## src/rtl/float_mul_pipe_if.sv

```systemverilog
// float_mul_pipe_if -- operand/result bundle between the accelerator
// sequencer and the binary32 multiplier pipeline.
//
// Signals:
//   run      start-of-run pulse from the accelerator
//   running  pipeline enable; registers advance only while high
//   in0      multiplicand, binary32
//   in1      multiplier, binary32
//   out0     product, binary32, three running-high edges after sampling
//
// Modports:
//   master   drives operands and enables, observes the product
//   slave    the multiplier itself
interface float_mul_pipe_if #(
    parameter int DATA_W = 32
);
    logic              run;
    logic              running;
    logic [DATA_W-1:0] in0;
    logic [DATA_W-1:0] in1;
    logic [31:0]       out0;

    modport master (
        output run,
        output running,
        output in0,
        output in1,
        input  out0
    );

    modport slave (
        input  run,
        input  running,
        input  in0,
        input  in1,
        output out0
    );
endinterface

```

## src/rtl/float_mul_pipe.sv

```systemverilog
// float_mul_pipe -- 3-stage IEEE-754 binary32 multiplier feeding the float
// accumulator. Flush-to-zero on denormal inputs, truncating rounding, no
// denormal outputs. Stateless per element; run is accepted but unused.
//
// Ports:
//   clk   clock, all state on rising edge
//   rst   asynchronous active-high reset; clears every stage and out0
//   bus   float_mul_pipe_if.slave: run, running, in0, in1 in; out0 out
//
// Stages:
//   1  unpack: sign, biased exponent sum, mantissas with hidden bit, flags
//   2  48-bit mantissa product
//   3  normalize, range clamp, special-case select -> out0
module float_mul_pipe #(
    parameter int DATA_W = 32
) (
    input  logic              clk,
    input  logic              rst,
    float_mul_pipe_if.slave   bus
);

    localparam logic [31:0] QNAN = 32'h7FC0_0000;

    // ------------------------------------------------------------------
    // Stage 1: unpack and classify
    // ------------------------------------------------------------------
    logic [7:0]  ea, eb;
    logic [22:0] fa, fb;
    logic        a_zero, b_zero, a_inf, b_inf, a_nan, b_nan;

    assign ea = bus.in0[30:23];
    assign eb = bus.in1[30:23];
    assign fa = bus.in0[22:0];
    assign fb = bus.in1[22:0];

    // Exponent 0 covers both true zero and denormals: both flush to zero.
    assign a_zero = (ea == 8'h00);
    assign b_zero = (eb == 8'h00);
    assign a_inf  = (ea == 8'hFF) && (fa == 23'h0);
    assign b_inf  = (eb == 8'hFF) && (fb == 23'h0);
    assign a_nan  = (ea == 8'hFF) && (fa != 23'h0);
    assign b_nan  = (eb == 8'hFF) && (fb != 23'h0);

    logic              s1_sign_d, s1_nan_d, s1_inf_d, s1_zero_d;
    logic signed [9:0] s1_exp_d;
    logic [23:0]       s1_ma_d, s1_mb_d;

    assign s1_sign_d = bus.in0[31] ^ bus.in1[31];
    // Ten signed bits hold -127..+383 without wrap.
    assign s1_exp_d  = $signed({2'b00, ea}) + $signed({2'b00, eb}) - 10'sd127;
    assign s1_ma_d   = {1'b1, fa};
    assign s1_mb_d   = {1'b1, fb};
    // inf x zero is invalid and folds into the NaN flag.
    assign s1_nan_d  = a_nan | b_nan | (a_inf & b_zero) | (b_inf & a_zero);
    assign s1_inf_d  = a_inf | b_inf;
    assign s1_zero_d = a_zero | b_zero;

    logic              s1_sign_q, s1_nan_q, s1_inf_q, s1_zero_q;
    logic signed [9:0] s1_exp_q;
    logic [23:0]       s1_ma_q, s1_mb_q;

    // ------------------------------------------------------------------
    // Stage 2: mantissa product
    // ------------------------------------------------------------------
    logic [47:0]       s2_prod_d;
    assign s2_prod_d = s1_ma_q * s1_mb_q;

    logic              s2_sign_q, s2_nan_q, s2_inf_q, s2_zero_q;
    logic signed [9:0] s2_exp_q;
    logic [47:0]       s2_prod_q;

    // ------------------------------------------------------------------
    // Stage 3: normalize, clamp, special select
    // ------------------------------------------------------------------
    // Product of two [1,2) mantissas lies in [1,4); bit 47 set means [2,4)
    // and needs a one-place shift with exponent increment. Bits below the
    // kept 23 are simply dropped (truncation toward zero).
    logic signed [9:0] exp_n;
    logic [22:0]       mant_n;
    logic [31:0]       out0_d;

    assign exp_n  = s2_prod_q[47] ? (s2_exp_q + 10'sd1) : s2_exp_q;
    assign mant_n = s2_prod_q[47] ? s2_prod_q[46:24] : s2_prod_q[45:23];

    always_comb begin
        out0_d = {s2_sign_q, exp_n[7:0], mant_n};
        if (s2_nan_q) begin
            out0_d = QNAN;
        end else if (s2_inf_q) begin
            out0_d = {s2_sign_q, 8'hFF, 23'h0};
        end else if (s2_zero_q) begin
            out0_d = {s2_sign_q, 31'h0};
        end else if (exp_n >= 10'sd255) begin
            out0_d = {s2_sign_q, 8'hFF, 23'h0};
        end else if (exp_n <= 10'sd0) begin
            out0_d = {s2_sign_q, 31'h0};
        end
    end

    logic [31:0] out0_q;
    assign bus.out0 = out0_q;

    // ------------------------------------------------------------------
    // Pipeline registers: cleared by reset, frozen while running is low.
    // An all-zero stage 2 resolves to +0 at the output, so the pipe emits
    // exactly 32'h0 while refilling after reset.
    // ------------------------------------------------------------------
    always_ff @(posedge clk or posedge rst) begin
        if (rst) begin
            s1_sign_q <= 1'b0;
            s1_nan_q  <= 1'b0;
            s1_inf_q  <= 1'b0;
            s1_zero_q <= 1'b0;
            s1_exp_q  <= '0;
            s1_ma_q   <= '0;
            s1_mb_q   <= '0;
            s2_sign_q <= 1'b0;
            s2_nan_q  <= 1'b0;
            s2_inf_q  <= 1'b0;
            s2_zero_q <= 1'b0;
            s2_exp_q  <= '0;
            s2_prod_q <= '0;
            out0_q    <= '0;
        end else if (bus.running) begin
            s1_sign_q <= s1_sign_d;
            s1_nan_q  <= s1_nan_d;
            s1_inf_q  <= s1_inf_d;
            s1_zero_q <= s1_zero_d;
            s1_exp_q  <= s1_exp_d;
            s1_ma_q   <= s1_ma_d;
            s1_mb_q   <= s1_mb_d;
            s2_sign_q <= s1_sign_q;
            s2_nan_q  <= s1_nan_q;
            s2_inf_q  <= s1_inf_q;
            s2_zero_q <= s1_zero_q;
            s2_exp_q  <= s1_exp_q;
            s2_prod_q <= s2_prod_d;
            out0_q    <= out0_d;
        end
    end

    // run carries no meaning for a per-element block; the low product bits
    // are discarded by truncation.
    logic [23:0] unused_bits;
    assign unused_bits = {bus.run, s2_prod_q[22:0]};

endmodule

```

## src/flat_wrapper.sv

```systemverilog
// flat-port wrapper written by rule: the top's interface ports become plain ports
module float_mul_pipe_flat 
#(
    parameter int DATA_W = 32
)
  (clk, rst, bus_run, bus_running, bus_in0, bus_in1, bus_out0);
  float_mul_pipe_if #(.DATA_W(DATA_W)) bus_i ();
  input  logic clk;
  input  logic rst;
  input wire logic [$bits(bus_i.run)-1:0] bus_run;
  input wire logic [$bits(bus_i.running)-1:0] bus_running;
  input wire logic [$bits(bus_i.in0)-1:0] bus_in0;
  input wire logic [$bits(bus_i.in1)-1:0] bus_in1;
  output wire logic [$bits(bus_i.out0)-1:0] bus_out0;
  assign bus_i.run = bus_run;
  assign bus_i.running = bus_running;
  assign bus_i.in0 = bus_in0;
  assign bus_i.in1 = bus_in1;
  assign bus_out0 = bus_i.out0;
  float_mul_pipe #(.DATA_W(DATA_W)) u_core (.clk(clk), .rst(rst), .bus(bus_i));
endmodule
```

## config.mk

```make
export PLATFORM = ihp-sg13g2
export DESIGN_NAME = float_mul_pipe_flat
export DESIGN_NICKNAME = d
export VERILOG_FILES = /design/src/rtl/float_mul_pipe_if.sv /design/src/rtl/float_mul_pipe.sv /design/src/flat_wrapper.sv
export SDC_FILE = /design/constraint.sdc
export NUM_CORES = 2
export LEC_CHECK = 0
export BUFFER_PORTS_ARGS = -buffer_cell sg13g2_buf_1
export CORE_MARGIN = 20
export CORE_UTILIZATION = 60
export DETAILED_ROUTE_END_ITERATION = 10
export GPL_ROUTABILITY_DRIVEN = 0
export GPL_TIMING_DRIVEN = 0
export PLACE_DENSITY = 0.76
export SLEW_MARGIN = 15
export SYNTH_ARGS = -nofsm -noshare
export SYNTH_HDL_FRONTEND = slang
export SYNTH_SLANG_ARGS = --single-unit
```

## constraint.sdc

```tcl
create_clock -name clk -period 5.9 [get_ports clk]
set_clock_uncertainty 0.2 [all_clocks]
set_input_delay 0.295 -clock clk [delete_from_list [all_inputs] [get_ports clk]]
set_output_delay 0.295 -clock clk [all_outputs]
set_load 0.005 [all_outputs]
```

=== Word level (Yosys, flattened, before mapping) ===
Cells that the tools add are included.

* Bits in registers: 156

* $add $sub $neg: 3
* Multipliers: 1
* $lt $le $gt $ge: 2
* Equality and inequality tests: 2
* Multiplexer cells: 7
* Bitwise operators: 8
* Reduce and logical (&&, ||, !) cells: 10

{| class="wikitable"
|+ Operators with widths
! operator !! count
|-
| 31-bit 2-to-1 mux || 4
|-
| 24-bit by 24-bit multiplier with 48-bit output || 1
|-
| 23-bit logical NOT || 2
|-
| 23-bit nonzero test || 2
|-
| 32-bit 2-to-1 mux || 1
|-
| 23-bit 2-to-1 mux || 1
|-
| 8-bit equality test, second input constant || 2
|-
| 8-bit logical NOT || 2
|-
| 10-bit by 2-bit adder with 10-bit output, second input constant || 1
|-
| 10-bit by 9-bit greater-or-equal comparator with 1-bit output, second input constant || 1
|-
| 10-bit by 1-bit <= comparator with 1-bit output, second input constant || 1
|-
| 10-bit 2-to-1 mux || 1
|-
| 10-bit by 8-bit subtractor with 10-bit output, second input constant || 1
|-
| 8-bit by 8-bit adder with 9-bit output || 1
|-
| 1-bit OR || 5
|-
| 1-bit logical AND || 4
|-
| 1-bit bitwise AND || 2
|-
| 1-bit XOR || 1
|}

=== Depth between registers and ports, before layout ===
* Depth in word-level cells: 8
* Depth in mapped cells: 36
* Mapped depth without buffers: 27

=== Least setup slack after synthesis ===
No wires, ideal clock.

* Kind: register -> register
* From: register u_core.s1_ma_q[3]
* To: register u_core.s2_prod_q[45]
* Setup time: 0.122 ns
* Arrival time: 4.038 ns
* Data required time: 5.578 ns
* Setup slack: 1.540 ns
* Stages on the path, launching flop included: 32
* Clock period less this slack: 4.360 ns
* Path through: dfrbpq_1 buf_16 nand2_1 and2_1 o21ai_1 xor2_1 mux2_1 buf_2 xor2_1 xnor2_1 xor2_1 buf_4 mux2_1 a221oi_1 o21ai_1 a21o_1 a221oi_1 a221oi_1 a221oi_1 a21o_1 a221oi_1 a21o_2 a221oi_1 o21ai_1 a21o_1 a22oi_1 o21ai_1 a221oi_1 buf_4 o21ai_1 xnor2_1 mux2_1

* Cells in the longest elaborated chain, start to end: 1

{| class="wikitable"
|+ RTL lines
! what !! RTL line !! RTL
|-
| start, declared || float_mul_pipe.sv:60 || <nowiki>logic [23:0] s1_ma_q, s1_mb_q;</nowiki>
|-
| start signal, assigned || float_mul_pipe.sv:130 || <nowiki>s1_ma_q <= s1_ma_d;</nowiki>
|-
| 24-bit by 24-bit multiplier with 48-bit output || float_mul_pipe.sv:66 || <nowiki>assign s2_prod_d = s1_ma_q * s1_mb_q;</nowiki>
|-
| end signal, assigned || float_mul_pipe.sv:137 || <nowiki>s2_prod_q <= s2_prod_d;</nowiki>
|-
| end, declared || float_mul_pipe.sv:70 || <nowiki>logic [47:0] s2_prod_q;</nowiki>
|}

Every way passes these cells.
A chain may end at the register's enable or synchronous reset.

=== Worst setup path after layout ===
* From: register u_core.s1_ma_q[1]
* To: register u_core.s2_prod_q[28]

The elaborated chain is that of the path after synthesis.

==> flow_summary_export.csv <==
group,metric,value,unit
yosys,post_synthesis_cells,4978,
yosys,synth_top_area_share,19.4,%
yosys,synth_most_common_cell,"sg13g2_nand2_1",
sta,rsz0062_at_grt,"yes",
sta,finalHoldViolCount,0,
yosys,synth.avg_cell_area,11.8,µm²
yosys,synth_commonest_cells,"sg13g2_nand2_1 (846), sg13g2_xnor2_1 (785), sg13g2_o21ai_1 (442), sg13g2_nor2_1 (379), sg13g2_a21oi_1 (255)",
route,final_antenna_net_count,0,
critical_path,criticalPathCategory,"register to register",
critical_path,crit_slowest_cell,"sg13g2_o21ai_1",
sta,finalWorstSetupSlack,84.0,ps
cts,worstSkewPairLatency,310,ps
critical_path,critical_path_buf_inv_count,27,
global_routing,global_route.overflow_total,0,
yosys,synth.lib_cells_used.distinct,39,
placement,hpwl,137,mm
floorplanning,core,0.0955,mm²
critical_path,crit_required,5890,ps
route,metal4WireLength,18.9,mm
final_layout,drive_above_1_share,9.94,%
cts,clockRootBuffer,"sg13g2_buf_16",
critical_path,path_delay_family,"buffers and inverters",
final_layout,insertedDiodeCount,0,
global_routing,grt_antenna_before_repair,0,
cts,tritoncts_num_sinks,132,
cts,cts_buffer_depth,3,
floorplanning,start_util,61.4,%
floorplanning,std_cell_rows,81,
yosys,synth_seq_cells,132,
cts,path_clk_slew,20,ps
final_layout,final_nets,5571,
critical_path,critPathMaxFanout,8,
route,drt_first_pass_iters,6,
yosys,synth-seq-area-share,11.0,%
sta,finalCritPeriodShare,98.6,%
placement,io_buffer_count,81,
critical_path,most_frequent_cell_on_critical_path,"sg13g2_buf_1",
yosys,yosys_most_used_dff,"sg13g2_dfrbpq_1",
sta,max_transition_viols_final,0,
hold_path,hold_class,"input pin to register",
run_status,outcome,"finished, violations left",
route,metal3_length,71.1,mm
sta,slew_headroom,78.5,%
route,vias,36200,
global_routing,grt_max_degree,17,
floorplanning,n_tap_cell,0,
floorplanning,floorplan.die.height,353,µm
yosys,syn_nets,5046,
route,wirelength,166,mm
route,initialDrtViolationCount,2958,
final_layout,area_delta_synth_final,11.5,%
global_routing,grt.total_usage,16.7,%
route,detail_route.wl_per_cell,30.1,µm
sta,timing.final.crit_period,5820,ps
sta,tightest_slew,539,ps
critical_path,critPathMaxStageDelay,260,ps
yosys,synthDominantAreaCellType,"sg13g2_xnor2_1",
floorplanning,die_w,353,µm
yosys,synth.top_cells.by_area,"sg13g2_xnor2_1 (19%), sg13g2_dfrbpq_1 (11%), sg13g2_nand2_1 (10%)",
global_routing,first_pass_grt_wire_length,239,mm
sta,drv_fanout,1,
route,routed_via_density,6.57,
yosys,synth.yosys.warnings,1,
critical_path,element_type_at_the_critical_path_start,"register",
critical_path,crit_path_end_kind,"register",
route,drt-metal2-wl,70.4,mm
floorplanning,design.die.area,0.124,mm²
flow_run,max_cap_viol_count,0,
cts,cts_tree,"done",
cts,htree_levels,5,
route,remaining_drc_errors,0,
cts,cts-buffers-inserted,49,
placement,dp_worst_setup_slack,-1050,ps
critical_path,cp.arrival,5800,ps
floorplanning,boundaryPins,100,
global_routing,first_global_vias,33300,
sta,setup-violations-final,0,
yosys,syn_area,0.0586,mm²
run_status,violations,"max-fanout violations",
sta,fmax,172,MHz
## area by class of cell
type                       count  area (µm²)
multi-input combinational   4250       44900
fill                        4978       30200
buffer                       462        6670
sequential                   132        6470
timing repair buffer         475        4320
clock buffer                  49        2220
inverter                     133         731
clock inverter                 4        21.8
## path summary, 6_finish.rpt
kind                                     startpoint  cells past startpoint  slack [ps]                    to
worst max-delay path              u_core.s1_ma_q[1]                     46          80  u_core.s2_prod_q[28]
worst min-delay path                     bus_in1[9]                      2          40     u_core.s1_mb_q[9]
worst max register to register    u_core.s1_ma_q[1]                     46          80  u_core.s2_prod_q[28]
worst min register to register  u_core.bus.out0[10]                      2          90   u_core.bus.out0[10]
max in group asynchronous                       rst                      7        4330     u_core.s1_ma_q[2]
min in group asynchronous                       rst                      4         390     u_core.s1_mb_q[2]
## routing by layer
| metal | GRT usage (%) | part of all wire, % | up-vias |
|---|---|---|---|
| Metal5 | 1.66 | 3.2 | - |
| Metal4 | 2.36 | 11 | 261 |
| Metal3 | 27.0 | 43 | 2251 |
| Metal2 | 36.8 | 43 | 16200 |
| Metal1 | - | - | 17500 |
## stage by stage
stage                     util, %  cell area [µm²]  cells  hold slack (ps)  setup TNS (ps)
after global placement       62.0            59200   5059             78.9               0
after global routing         68.4            65400   5505             8.81            -264
after detailed placement     63.8            61000   5301             80.1          -12100
final                        68.4            65400   5505             35.1               0
after floorplan                 -            58600   4978             67.6               0
after CTS                    67.0            64000   5403             2.55               0
## cells by family after synthesis
kind of cell	count (synthesis)	share of synthesized area, %
and+or+nand+nor	2094	29.6
xor gates and xnor gates	1034	25.6
AOI/OAI and AO/OA	977	16.7
buffers and inverters	596	12.6
muxes	145	4.49
DFF	132	11.0
## cell usage in the layout, fill, tap and decap left out, types with 4 or more instances in the layout
master	Yosys	routed
sg13g2_nand2_2	36	47
sg13g2_nor2_2	4	5
sg13g2_a21o_1	94	94
sg13g2_nor2_1	379	378
sg13g2_nand3b_1	17	17
sg13g2_dlygate4sd3_1	0	25
sg13g2_or2_1	149	148
sg13g2_nor4_1	27	25
sg13g2_buf_16	23	72
sg13g2_and3_1	11	11
sg13g2_nand2_1	846	835
sg13g2_and2_1	168	168
sg13g2_nand4_1	104	104
sg13g2_or3_1	31	30
sg13g2_nor3_1	59	55
sg13g2_inv_2	0	4
sg13g2_a21oi_2	12	21
sg13g2_buf_8	119	126
sg13g2_buf_4	50	104
sg13g2_nor3_2	2	6
sg13g2_mux2_1	145	144
sg13g2_inv_1	133	133
sg13g2_xor2_1	249	249
sg13g2_o21ai_1	442	442
sg13g2_buf_1	212	509
sg13g2_a22oi_1	124	124
sg13g2_a21oi_1	255	246
sg13g2_buf_2	58	149
sg13g2_nand2b_1	96	96
sg13g2_nand3_1	87	87
sg13g2_xnor2_1	785	785
sg13g2_dfrbpq_1	132	130
sg13g2_or4_1	5	5
sg13g2_nor2b_1	67	67
sg13g2_a221oi_1	47	47
## timing repair
action,in CTS,in global routing
hold buffers,25,0
hold endpoints to repair,24,0
endpoints found under the setup margin,22,14
pin swaps,22,116
gates resized for setup,60,169
setup buffers,24,103
## flip-flops by register name (all words and copies together) (netlist names)
| signal | count |
|---|---|
| u_core.s1_ma_q | 23 |
| u_core.s1_zero_q | 1 |
| u_core.s2_prod_q | 25 |
| u_core.s1_nan_q | 1 |
| u_core.s1_inf_q | 1 |
| u_core.s2_inf_q | 1 |
| u_core.s2_nan_q | 1 |
| u_core.s1_exp_q | 10 |
| u_core.s2_sign_q | 1 |
| u_core.bus.out0 | 32 |
| u_core.s2_exp_q | 10 |
| u_core.s2_zero_q | 1 |
| u_core.s1_mb_q | 24 |
| u_core.s1_sign_q | 1 |
Power is left out: the tool's default activity adds up to more than one toggle a clock period on the data nets, which glitch-free logic cannot reach.
